--- src/rtl/fetch_pipe.sv ---
// fetch_pipe: single-issue instruction fetch stage.
//
// Walks a program counter through an instruction ROM, registers each fetched
// word for decode, honours downstream stalls, redirects on absolute jumps
// (and optionally PC-relative branches), and stops on the all-ones halt word.
//
// Parameters:
//   D          program counter width
//   W          instruction word width
//   START_ADDR PC value loaded at reset
//
// Ports:
//   clk, reset      rising-edge clock, synchronous active-high reset
//   start           one-cycle pulse that begins fetching from IDLE
//   stall           downstream hold request
//   imem_addr       ROM address (current PC, combinational)
//   imem_data       ROM word for imem_addr, same cycle
//   instr_out       registered instruction for decode
//   instr_pc        address instr_out was fetched from
//   instr_valid     instr_out is live
//   jump_en         absolute jump taken by instr_out
//   jump_target     absolute jump destination
//   rel_en          relative branch taken by instr_out
//   rel_offset      signed offset relative to instr_pc
//   done            sticky halt indicator
//
// Build option: define FETCH_REL_BRANCH_EN to enable relative branches; when
// undefined, rel_en/rel_offset are present but ignored.

module fetch_pipe #(
    parameter int unsigned D          = 10,
    parameter int unsigned W          = 9,
    parameter logic [D-1:0] START_ADDR = '0
) (
    input  logic         clk,
    input  logic         reset,
    input  logic         start,
    input  logic         stall,
    output logic [D-1:0] imem_addr,
    input  logic [W-1:0] imem_data,
    output logic [W-1:0] instr_out,
    output logic [D-1:0] instr_pc,
    output logic         instr_valid,
    input  logic         jump_en,
    input  logic [D-1:0] jump_target,
    input  logic         rel_en,
    input  logic [D-1:0] rel_offset,
    output logic         done
);

    typedef enum logic [1:0] {
        IDLE = 2'd0,
        RUN  = 2'd1,
        HALT = 2'd2
    } state_t;

    state_t        state, state_next;
    logic [D-1:0]  pc, pc_next;
    logic [W-1:0]  instr_next;
    logic [D-1:0]  instr_pc_next;
    logic          valid_next;
    logic          done_next;
    logic          rel_take;
    logic [D-1:0]  rel_dest;

    assign imem_addr = pc;

    // Two's-complement add wraps modulo 2^D naturally at width D.
    assign rel_dest = instr_pc + rel_offset;

`ifdef FETCH_REL_BRANCH_EN
    assign rel_take = rel_en;
`else
    logic unused_rel;
    assign rel_take   = 1'b0;
    assign unused_rel = ^{rel_en, rel_offset};
`endif

    always_ff @(posedge clk) begin
        if (reset) begin
            state       <= IDLE;
            pc          <= START_ADDR;
            instr_out   <= '0;
            instr_pc    <= '0;
            instr_valid <= 1'b0;
            done        <= 1'b0;
        end else begin
            state       <= state_next;
            pc          <= pc_next;
            instr_out   <= instr_next;
            instr_pc    <= instr_pc_next;
            instr_valid <= valid_next;
            done        <= done_next;
        end
    end

    always_comb begin
        state_next    = state;
        pc_next       = pc;
        instr_next    = instr_out;
        instr_pc_next = instr_pc;
        valid_next    = instr_valid;
        done_next     = done;

        unique case (state)
            IDLE: begin
                valid_next = 1'b0;
                if (start) state_next = RUN;
            end
            RUN: begin
                // Priority: halt word > jump > relative branch > stall > fetch.
                // Redirects only apply to a live instruction in instr_out.
                if (instr_valid && (instr_out == '1)) begin
                    state_next = HALT;
                    done_next  = 1'b1;
                    valid_next = 1'b0;
                end else if (instr_valid && jump_en) begin
                    pc_next    = jump_target;
                    valid_next = 1'b0;
                end else if (instr_valid && rel_take) begin
                    pc_next    = rel_dest;
                    valid_next = 1'b0;
                end else if (!stall) begin
                    instr_next    = imem_data;
                    instr_pc_next = pc;
                    valid_next    = 1'b1;
                    pc_next       = pc + 1'b1;
                end
            end
            HALT: begin
                done_next = 1'b1;
            end
            default: begin
                state_next = IDLE;
            end
        endcase
    end

endmodule
--- config.mk ---
export PLATFORM = ihp-sg13g2
export DESIGN_NAME = fetch_pipe
export DESIGN_NICKNAME = d
export VERILOG_FILES = /design/src/rtl/fetch_pipe.sv
export SDC_FILE = /design/constraint.sdc
export NUM_CORES = 1
export LEC_CHECK = 0
export BUFFER_PORTS_ARGS = -buffer_cell sg13g2_buf_2
export CORE_MARGIN = 25
export CORE_UTILIZATION = 41
export CTS_CLUSTER_DIAMETER = 30
export DETAILED_ROUTE_END_ITERATION = 16
export MAX_ROUTING_LAYER = Metal4
export PLACE_DENSITY = 0.75
export SETUP_SLACK_MARGIN = 0.5
export SYNTH_ARGS = -nofsm -noshare
export SYNTH_HDL_FRONTEND = slang
export SYNTH_SLANG_ARGS = --single-unit
export TNS_END_PERCENT = 10
--- constraint.sdc ---
create_clock -name clk -period 1.7 [get_ports clk]
set_input_delay 0.34 -clock clk [delete_from_list [all_inputs] [get_ports clk]]
set_output_delay 0.34 -clock clk [all_outputs]
set_load 0.01 [all_outputs]
==> run_results.csv, run 1 <==
group,metric,value,unit
critical_path,worstSetupEndpointType,"flip-flop",
critical_path,cpPeakStageDelay,0.21,ns
sta,max_slew_margin,0.8977,
die,die_area,19450,µm²
synthesis,syn-cell-area,3282,µm²
cts,cts_buffers,9,
cells_and_area,final_util,0.5445,
route,vias_per_cell,5.228,
die,start_util,0.4251,
die,die_h,139.5,µm
sta,fin_tns_setup,0,ns
cells_and_area,final_common_cell,"buf_2",
die,io_pins,66,
die,num_rows,23,
synthesis,seq_area_frac_synth,0.4926,
route,wl_metal2,4000,µm
placement,portBuffers,54,
synthesis,synthCells,201,
sta,setup_viol,0,
sta,period_share,0.7073,
global_route,grt_overflow_total,0,
die,core,7720,µm²
critical_path,cp.arrival,1.29,ns
critical_path,crit_fanout,5,
sta,drv_slew,0,
placement,dp_hpwl,5571,µm
route,routed-via-count,1631,
critical_path,worst_path_max_delay_cell,"dfrbpq_2",
route,drc,0,
route,antenna_left,0,
die,die_x,139.5,µm
status,status,"complete, no violations",
sta,fmax,831.7,MHz
cts,hold_buffers,0,
route,wl,7188,µm
global_route,grt_pass1_wl,10680,µm
pwr,p_per_area,378.2,nW/µm²
cts,cts_root_buffer,"buf_4",
sta,layout_min_cycle_time,1.202,ns
route,drt_iter0_drc,78,
sta,rsz0062_at_grt,"true",
global_route,grt_max_degree,9,
critical_path,critPathRequiredTime,1.79,ns
pwr,ir_drop,0.004210,V
sta,drv_fanout,0,
global_route,grt_pass1_vias,1628,
route,dr_wl_metal4,125,µm
cells_and_area,nets,342,
synthesis,yosys_warnings,1,
cells_and_area,nFillCells,465,
cells_and_area,antenna_cells,0,
cts,clockBufferDepth,2,
synthesis,synth_cell_types,29,
cts,cts_tree,"done",
die,tap_cells,0,
cells_and_area,drive_gt1_frac,0.3397,
cts,path_clk_slew,0.04,ns
synthesis,synth_area_per_cell,16.33,µm²
synthesis,synth-seq-cells,33,
global_route,antenna_found_initial,0,
cts,htree_levels,3,
cells_and_area,final_cell_mix,"buf_2 (57), tiehi (33), dfrbpq_1 (30)",
sta,hold_viol_final,0,
flow_run,max_cap_viol_count,0,
sta,fin_worst_skew,0.003235,ns
route,drt_pass1_iterations,4,
global_route,grt_usage,0.06887,
cts,clk_latency,0.22,ns
critical_path,startpoint_type,"flip-flop",
cells_and_area,area_growth,28.08,%
placement,gp_congestion,0.6397,
route,wl_metal3,3062,µm
hold_path,hold_path.class,"in2reg",
critical_path,rrSetupSlack,0.50,ns
critical_path,critPathKind,"reg2reg",
pwr,p_leak,234.8,nW
route,wl_per_cell,23.04,µm
cts,clock_sinks,33,
sta,worst_slew_pin_slew,0.2564,ns
critical_path,cp_cell_sequence,"nand4_1 > buf_1 > nor4_2 > or4_1 > buf_2 > nand2_1 > a21oi_1",
## worst max-delay path: cells and delay by family (launching register included)
family                 cells  cell delay [ns]
and+or+nand+nor            4             0.53
buffers and inverters      2             0.23
DFF                        1             0.21
AOI/OAI and AO/OA          1             0.10
## flip-flops by register name, indices dropped and copies added, names as in the netlist
signal       count
instr_valid      1
instr_pc        10
imem_addr       10
state            2
instr_out        9
done             1
## kinds of logic after synthesis
group / Yosys count / share of synthesized area
AOI/OAI and AO/OA: 57 / 0.1802
buffers and inverters: 16 / 0.05860
and+or+nand+nor: 94 / 0.2665
DFF: 33 / 0.4926
other: 1 / 0.002211
## through the flow
stage	std cells	power, mW	setup slack [ns]	cell area [µm²]	hold WS [ns]
after floorplan	233	1.154	0.5177	3514	0.2820
after global placement	290	1.187	0.3404	3946	0.2808
after detailed placement	290	1.190	0.3235	3946	0.2837
after CTS	311	1.597	0.4754	4168	0.2758
after global routing	312	1.649	0.3781	4204	0.2712
final	312	1.590	0.4976	4204	0.2828
## synth_stat cells (all sizes together)
| master | instances | area (µm²) |
|---|---|---|
| a22oi | 6 | 65.09 |
| inv | 5 | 27.22 |
| a221oi | 1 | 14.52 |
| a21o | 1 | 12.70 |
| and2 | 5 | 45.36 |
| buf | 11 | 165.1 |
| nand4 | 1 | 10.89 |
| tiehi | 1 | 7.258 |
| nand2b | 7 | 68.95 |
| or4 | 3 | 45.36 |
| nor4 | 3 | 54.43 |
| o21ai | 13 | 117.9 |
| nand3 | 4 | 36.29 |
| nor2 | 13 | 94.35 |
| dfrbpq | 33 | 1617 |
| nor3 | 6 | 54.43 |
| and3 | 1 | 12.70 |
| nand2 | 48 | 420.9 |
| nand3b | 1 | 12.70 |
| a21oi | 36 | 381.0 |
| nor2b | 2 | 18.14 |
## final cells by class
type                            instances  area, µm²  share of cell area
Multi-Input combinational cell        151       1466              0.3487
Timing Repair Buffer                   74      680.4              0.1618
Inverter                                5      27.22            0.006474
Sequential cell                        33       1622              0.3858
Tie cell                               33      239.5             0.05697
Clock inverter                          7      38.10            0.009063
Clock buffer                            9      130.6             0.03107
## layer usage
metal	vias to the layer above	GRT usage	share of wire
Metal1	896	-	-
Metal2	706	0.1236	0.56
Metal3	29	0.07872	0.43
Metal4	0	0.001404	0.017
Metal5	-	-	0
## repair_timing
action,4_1_cts,5_1_grt
setup buffers,5,1
pin swaps,3,2
gates resized for setup,3,8
gates cloned,0,0
endpoints found under the setup margin,24,29
## where the power goes
part / switching, mW / total, mW / internal (mW)
logic: 0.0628 / 0.109 / 0.0461
registers: 0.0108 / 1.08 / 1.07
clock network: 0.196 / 0.403 / 0.206
total: 0.270 / 1.59 / 1.32
## final timing paths
path / cells after the start / from / endpoint
worst max-delay path: 7 / instr_valid / instr_out[8]
worst min-delay path: 3 / imem_data[2] / instr_out[2]
worst max register to register: 7 / instr_valid / instr_out[8]
worst min register to register: 2 / done / done
No activity file was read; power rests on OpenSTA's default activity.
==> inputs of run 2 (changes only) <==
--- a/config.mk
+++ b/config.mk
@@ -5,13 +5,14 @@
 export SDC_FILE = /design/constraint.sdc
 export NUM_CORES = 1
 export LEC_CHECK = 0
+export ABC_AREA = 1
 export BUFFER_PORTS_ARGS = -buffer_cell sg13g2_buf_2
 export CORE_MARGIN = 25
 export CORE_UTILIZATION = 41
 export CTS_CLUSTER_DIAMETER = 30
 export DETAILED_ROUTE_END_ITERATION = 16
 export MAX_ROUTING_LAYER = Metal4
-export PLACE_DENSITY = 0.75
+export PLACE_DENSITY = 0.79
 export SETUP_SLACK_MARGIN = 0.5
 export SYNTH_ARGS = -nofsm -noshare
 export SYNTH_HDL_FRONTEND = slang
==> constraint.sdc (replaced) <==
create_clock -name clk -period 1 [get_ports clk]
set_input_delay 0.2 -clock clk [delete_from_list [all_inputs] [get_ports clk]]
set_output_delay 0.2 -clock clk [all_outputs]
set_load 0.01 [all_outputs]
==> run_results.csv, run 2 <==
group,metric,value,unit
global_route,grt_max_degree,9,
critical_path,startpoint_type,"flip-flop",
placement,place_area,3945,µm²
synthesis,synthFlopType,"dfrbpq_1",
cells_and_area,nets,365,
route,drt_iter0_drc,112,
cts,cts_tree,"done",
pwr,ir_drop,0.01079,V
placement,gp_congestion,0.6177,
cts,cts_buffers,9,
die,tap_cells,0,
critical_path,crit_fanout,7,
critical_path,cpPeakStageDelay,0.19,ns
status,violations,"setup timing",
synthesis,yosys.area_share.simple,0.1526,
synthesis,synthTopCellsByArea,"dfrbpq_1 (54%), a21oi_1 (10%), o21ai_1 (8.8%)",
synthesis,yosysMostFrequentCell,"a21oi_1",
pwr,p_leak,186.5,nW
route,wl_per_cell,21.75,µm
hold_path,hold_path.class,"in2reg",
sta,worst_slew_pin_slew,0.2087,ns
placement,dp_hpwl,5585,µm
die,io_pins,66,
cts,htree_levels,3,
pwr,p_per_area,635.5,nW/µm²
synthesis,synth_compound_area_frac,0.2049,
cts,hold_buffers,0,
sta,rsz0062_at_grt,"true",
placement,portBuffers,54,
route,wl_metal2,4126,µm
cells_and_area,final_util,0.6413,
route,vias_per_cell,4.910,
synthesis,synthMuxAreaShare,0,
status,status,"finished, violations left",
cells_and_area,nFillCells,383,
cells_and_area,final_common_cell,"buf_2",
critical_path,cp_cell_sequence,"nand2_2 > nor3_2 > nand2b_1 > nand2_2 > nor3_2 > buf_8 > buf_8 > buf_8 > o21ai_1 > a21oi_1",
sta,setup_viol,25,
cts,clock_sinks,33,
flow_run,max_cap_viol_count,0,
sta,period_share,1.105,
critical_path,cp.arrival,1.21,ns
synthesis,synth_largest_area_cell,"dfrbpq_1",
die,start_util,0.4248,
synthesis,synth-seq-cells,33,
sta,drv_slew,0,
synthesis,synthCells,193,
critical_path,path_common_cell,"buf_8",
synthesis,yosys_warnings,1,
cts,clockBufferDepth,2,
critical_path,worstSetupEndpointType,"flip-flop",
synthesis,synth_top_area_frac,0.5416,
route,drc,0,
die,die_x,135.3,µm
cts,path_clk_slew,0.04,ns
global_route,grt_overflow_total,0,
global_route,grt_pass1_wl,10480,µm
cells_and_area,final_cell_mix,"buf_2 (55), inv_1 (33), tiehi (33)",
global_route,grt_usage,0.07489,
cts,cts_root_buffer,"buf_4",
synthesis,synthXorXnorAreaFrac,0,
critical_path,worst_path_max_delay_cell,"dfrbpq_2",
cts,clk_latency,0.22,ns
critical_path,critPathKind,"reg2reg",
synthesis,syn-cell-area,2985,µm²
die,die_area,18310,µm²
route,antenna_left,0,
route,drt_pass1_iterations,4,
synthesis,seq_area_frac_synth,0.5416,
route,wl_metal3,2898,µm
route,dr_wl_metal4,261,µm
die,core,7025,µm²
die,num_rows,22,
synthesis,synth_comb_area_leader,"compound AO/OA/AOI/OAI gates",
synthesis,yosys-top-cells-count,"a21oi_1 (34), dfrbpq_1 (33), o21ai_1 (29)",
cells_and_area,area_growth,50.94,%
critical_path,critPathRequiredTime,1.10,ns
synthesis,synth_cell_types,21,
sta,drv_fanout,0,
global_route,antenna_found_initial,0,
sta,layout_min_cycle_time,1.105,ns
route,routed-via-count,1645,
sta,fmax,904.6,MHz
sta,fin_worst_skew,0.005714,ns
die,die_h,135.3,µm
cells_and_area,antenna_cells,0,
global_route,grt_pass1_vias,1622,
synthesis,synth_area_per_cell,15.46,µm²
cells_and_area,drive_gt1_frac,0.3612,
sta,layout_setup_ws,-0.1055,ns
route,wl,7286,µm
sta,max_slew_margin,0.9168,
sta,hold_viol_final,0,
cells_and_area,stdcell_area,4505,µm²
run 2: area by class of cell:
type	instances	area, µm²	area share
Sequential cell	33	1647	0.3657
Timing Repair Buffer	104	1178	0.2614
Multi-Input combinational cell	120	1109	0.2461
Tie cell	33	239.5	0.05316
Inverter	29	163.3	0.03625
Clock buffer	9	130.6	0.02900
Clock inverter	7	38.10	0.008458
run 2: worst paths after layout:
kind | from | end | slack [ns] | depth (start not counted)
worst max-delay path | instr_out[7] | instr_out[6] | -0.11 | 10
worst min-delay path | imem_data[3] | instr_out[3] | 0.13 | 3
worst max register to register | instr_out[7] | instr_out[6] | -0.11 | 10
worst min register to register | done | done | 0.32 | 1
run 2: metrics by stage:
stage | power, mW | hold WS [ns] | setup TNS [ns] | cells | setup slack, ns
4_1_cts | 2.851 | 0.1255 | -0.4731 | 333 | -0.05866
2_1_floorplan | 2.015 | 0.2987 | 0 | 225 | 0.04128
3_3_place_gp | 2.127 | 0.3002 | -1.489 | 314 | -0.09618
3_5_place_dp | 2.134 | 0.3025 | -2.636 | 314 | -0.1540
6_report | 2.863 | 0.1331 | -0.7819 | 335 | -0.1055
5_1_grt | 2.971 | 0.1119 | -2.678 | 335 | -0.1705
run 2: logic make-up after synthesis:
kind of cell           after synthesis
AOI/OAI and AO/OA                   66
and+or+nand+nor                     54
other                                1
DFF                                 33
buffers and inverters               39
run 2: what timing repair did:
item | CTS | global route
setup buffers | 3 | 2
pin swaps | 5 | 12
endpoints found under the setup margin | 64 | 64
resized for setup | 30 | 27
run 2: critical path: cells and delay by family (launching register included):
kind,cells,cell delay (ns)
DFF,1,0.19
AOI/OAI and AO/OA,2,0.17
buffers and inverters,3,0.23
and+or+nand+nor,5,0.39
run 2: per-layer routing:
metal	up-vias	part of all wire	GRT usage
Metal3	40	0.40	0.08213
Metal5	-	0	-
Metal2	701	0.57	0.1388
Metal1	904	-	-
Metal4	0	0.036	0.001542
run 2: power by group:
group	switching, mW	internal [mW]
Clock	0.327	0.350
Sequential	0.0210	1.86
Combinational	0.146	0.155
Total	0.494	2.37
==> inputs of run 3 (changes only) <==
--- a/config.mk
+++ b/config.mk
@@ -6,13 +6,13 @@
 export NUM_CORES = 1
 export LEC_CHECK = 0
 export ABC_AREA = 1
-export BUFFER_PORTS_ARGS = -buffer_cell sg13g2_buf_2
 export CORE_MARGIN = 25
 export CORE_UTILIZATION = 41
 export CTS_CLUSTER_DIAMETER = 30
 export DETAILED_ROUTE_END_ITERATION = 16
+export DONT_BUFFER_PORTS = 1
 export MAX_ROUTING_LAYER = Metal4
-export PLACE_DENSITY = 0.79
+export PLACE_DENSITY = 0.68
 export SETUP_SLACK_MARGIN = 0.5
 export SYNTH_ARGS = -nofsm -noshare
 export SYNTH_HDL_FRONTEND = slang
==> run_results.csv, run 3 (synthesis gave the netlist of run 2 again) <==
group,metric,value,unit
sta,drv_fanout,0,
cells_and_area,final_cell_mix,"buf_1 (35), inv_1 (33), tiehi (33)",
placement,pre_cts_ws,-0.1826,ns
route,wl_per_cell,23.93,µm
flow_run,max_cap_viol_count,0,
cts,clk_latency,0.22,ns
cells_and_area,nets,322,
sta,rsz0062_at_grt,"true",
die,die_h,135.3,µm
route,antenna_left,0,
placement,gp_congestion,0.6253,
pwr,p_per_area,691.8,nW/µm²
global_route,grt_pass1_wl,10190,µm
pwr,p_leak,209.6,nW
status,violations,"setup timing",
route,drt_pass1_iterations,4,
cells_and_area,drive_gt1_frac,0.2740,
pwr,p_seq_frac,0.676,
pwr,p_comb_frac,0.079,
critical_path,cp.arrival,1.19,ns
die,tap_cells,0,
global_route,grt_max_degree,10,
die,die_area,18310,µm²
placement,post-place-cells,266,
global_route,antenna_found_initial,0,
critical_path,cpPeakStageDelay,0.19,ns
die,die_x,135.3,µm
cts,hold_buffers,0,
status,status,"finished, violations left",
global_route,grt_overflow_total,0,
pwr,pwr-share-clk,0.245,
cts,clock_sinks,33,
placement,portBuffers,0,
route,vias_per_cell,5.089,
route,routed-via-count,1486,
critical_path,critPathRequiredTime,1.10,ns
critical_path,worst_path_max_delay_cell,"dfrbpq_1",
cells_and_area,final_cells,292,
cells_and_area,antenna_cells,0,
cts,cts_root_buffer,"buf_4",
pwr,ir_drop,0.005203,V
sta,layout_min_cycle_time,1.092,ns
global_route,grt_pass1_vias,1539,
route,drc,0,
sta,layout_setup_ws,-0.09183,ns
critical_path,crit_fanout,7,
die,num_rows,22,
sta,hold_viol_final,0,
die,start_util,0.4248,
sta,setup_viol,29,
cts,clockBufferDepth,2,
cts,cts_tree,"done",
critical_path,worstSetupEndpointType,"flip-flop",
cts,cts_buffers,9,
sta,worst_slew_pin_slew,0.1558,ns
critical_path,critPathKind,"reg2reg",
die,io_pins,66,
route,wl,6987,µm
die,core,7025,µm²
route,drt_iter0_drc,96,
sta,drv_slew,0,
sta,fmax,915.9,MHz
critical_path,cp_cell_sequence,"nand4_1 > nand2b_1 > nand2_2 > buf_2 > nor2b_2 > buf_1 > inv_4 > a21oi_2 > nor2_1 > nor3_1",
placement,dp_hpwl,5277,µm
cts,htree_levels,3,
sta,fin_worst_skew,0.005987,ns
hold_path,hold_path.class,"in2reg",
sta,holdWs,0.02415,ns
cts,path_clk_slew,0.04,ns
sta,period_share,1.092,
cells_and_area,area_growth,35.93,%
pwr,p_int,2.322,mW
cells_and_area,final_common_cell,"buf_1",
pwr,swShare,0.1728,
critical_path,startpoint_type,"flip-flop",
global_route,grt_usage,0.07411,
sta,max_slew_margin,0.9379,
pwr,power.switching,0.4849,mW
==> run 3: changes by cell type in the layout (fill, tap and decap cells not counted), sizes merged <==
cell,delta
buf,-43
==> run 3: worst paths after layout <==
path	from	endpoint	slack (ns)	depth (start not counted)
max	instr_out[2]	imem_addr[1]	-0.09	10
min	reset	imem_addr[3]	0.02	1
max reg2reg	instr_out[2]	imem_addr[1]	-0.09	10
min reg2reg	done	done	0.35	1
==> run 3: metrics by stage <==
step | setup TNS, ns | total power, mW | util | area, µm²
finish | -1.662 | 2.807 | 0.5775 | 4057
global route | -3.993 | 2.915 | 0.5775 | 4057
CTS | -0.4384 | 2.802 | 0.5576 | 3917
detailed placement | -4.121 | 2.070 | 0.4987 | 3504
global placement | -3.417 | 2.066 | 0.4987 | 3504
floorplan | 0 | 2.015 | - | 3226
==> run 3: layer usage <==
metal	up-vias	wire length (µm)	GRT usage
Metal3	31	2968	0.08193
Metal5	-	0	-
Metal4	0	156	0
Metal1	822	-	-
Metal2	633	3863	0.1380
==> run 3: critical path, delay by kind of cell (launching register included) <==
kind | cells | cell delay (ns)
simple gates | 6 | 0.44
buf+inv | 3 | 0.26
flops | 1 | 0.19
compound gates | 1 | 0.07
==> run 3: layout make-up <==
cell class	instances	area (µm²)
fill	392	2968
sequential	33	1660
multi-input combinational	120	1123
timing repair buffer	61	698.5
tie	33	239.5
inverter	29	166.9
clock buffer	9	130.6
clock inverter	7	38.10
==> run 3: power by group through the flow <==
stage          registers [mW]  logic (mW)  clock network, mW
2_1_floorplan            1.91       0.107                  0
3_3_place_gp             1.91       0.161                  0
3_5_place_dp             1.91       0.163                  0
4_1_cts                  1.90       0.199              0.707
5_1_grt                  1.90       0.245              0.768
6_report                 1.90       0.222              0.687
==> run 3: timing repair <==
item | CTS | global route
pin swaps | 5 | 9
setup buffers | 5 | 5
resized for setup | 49 | 16
setup endpoints to repair | 64 | 64
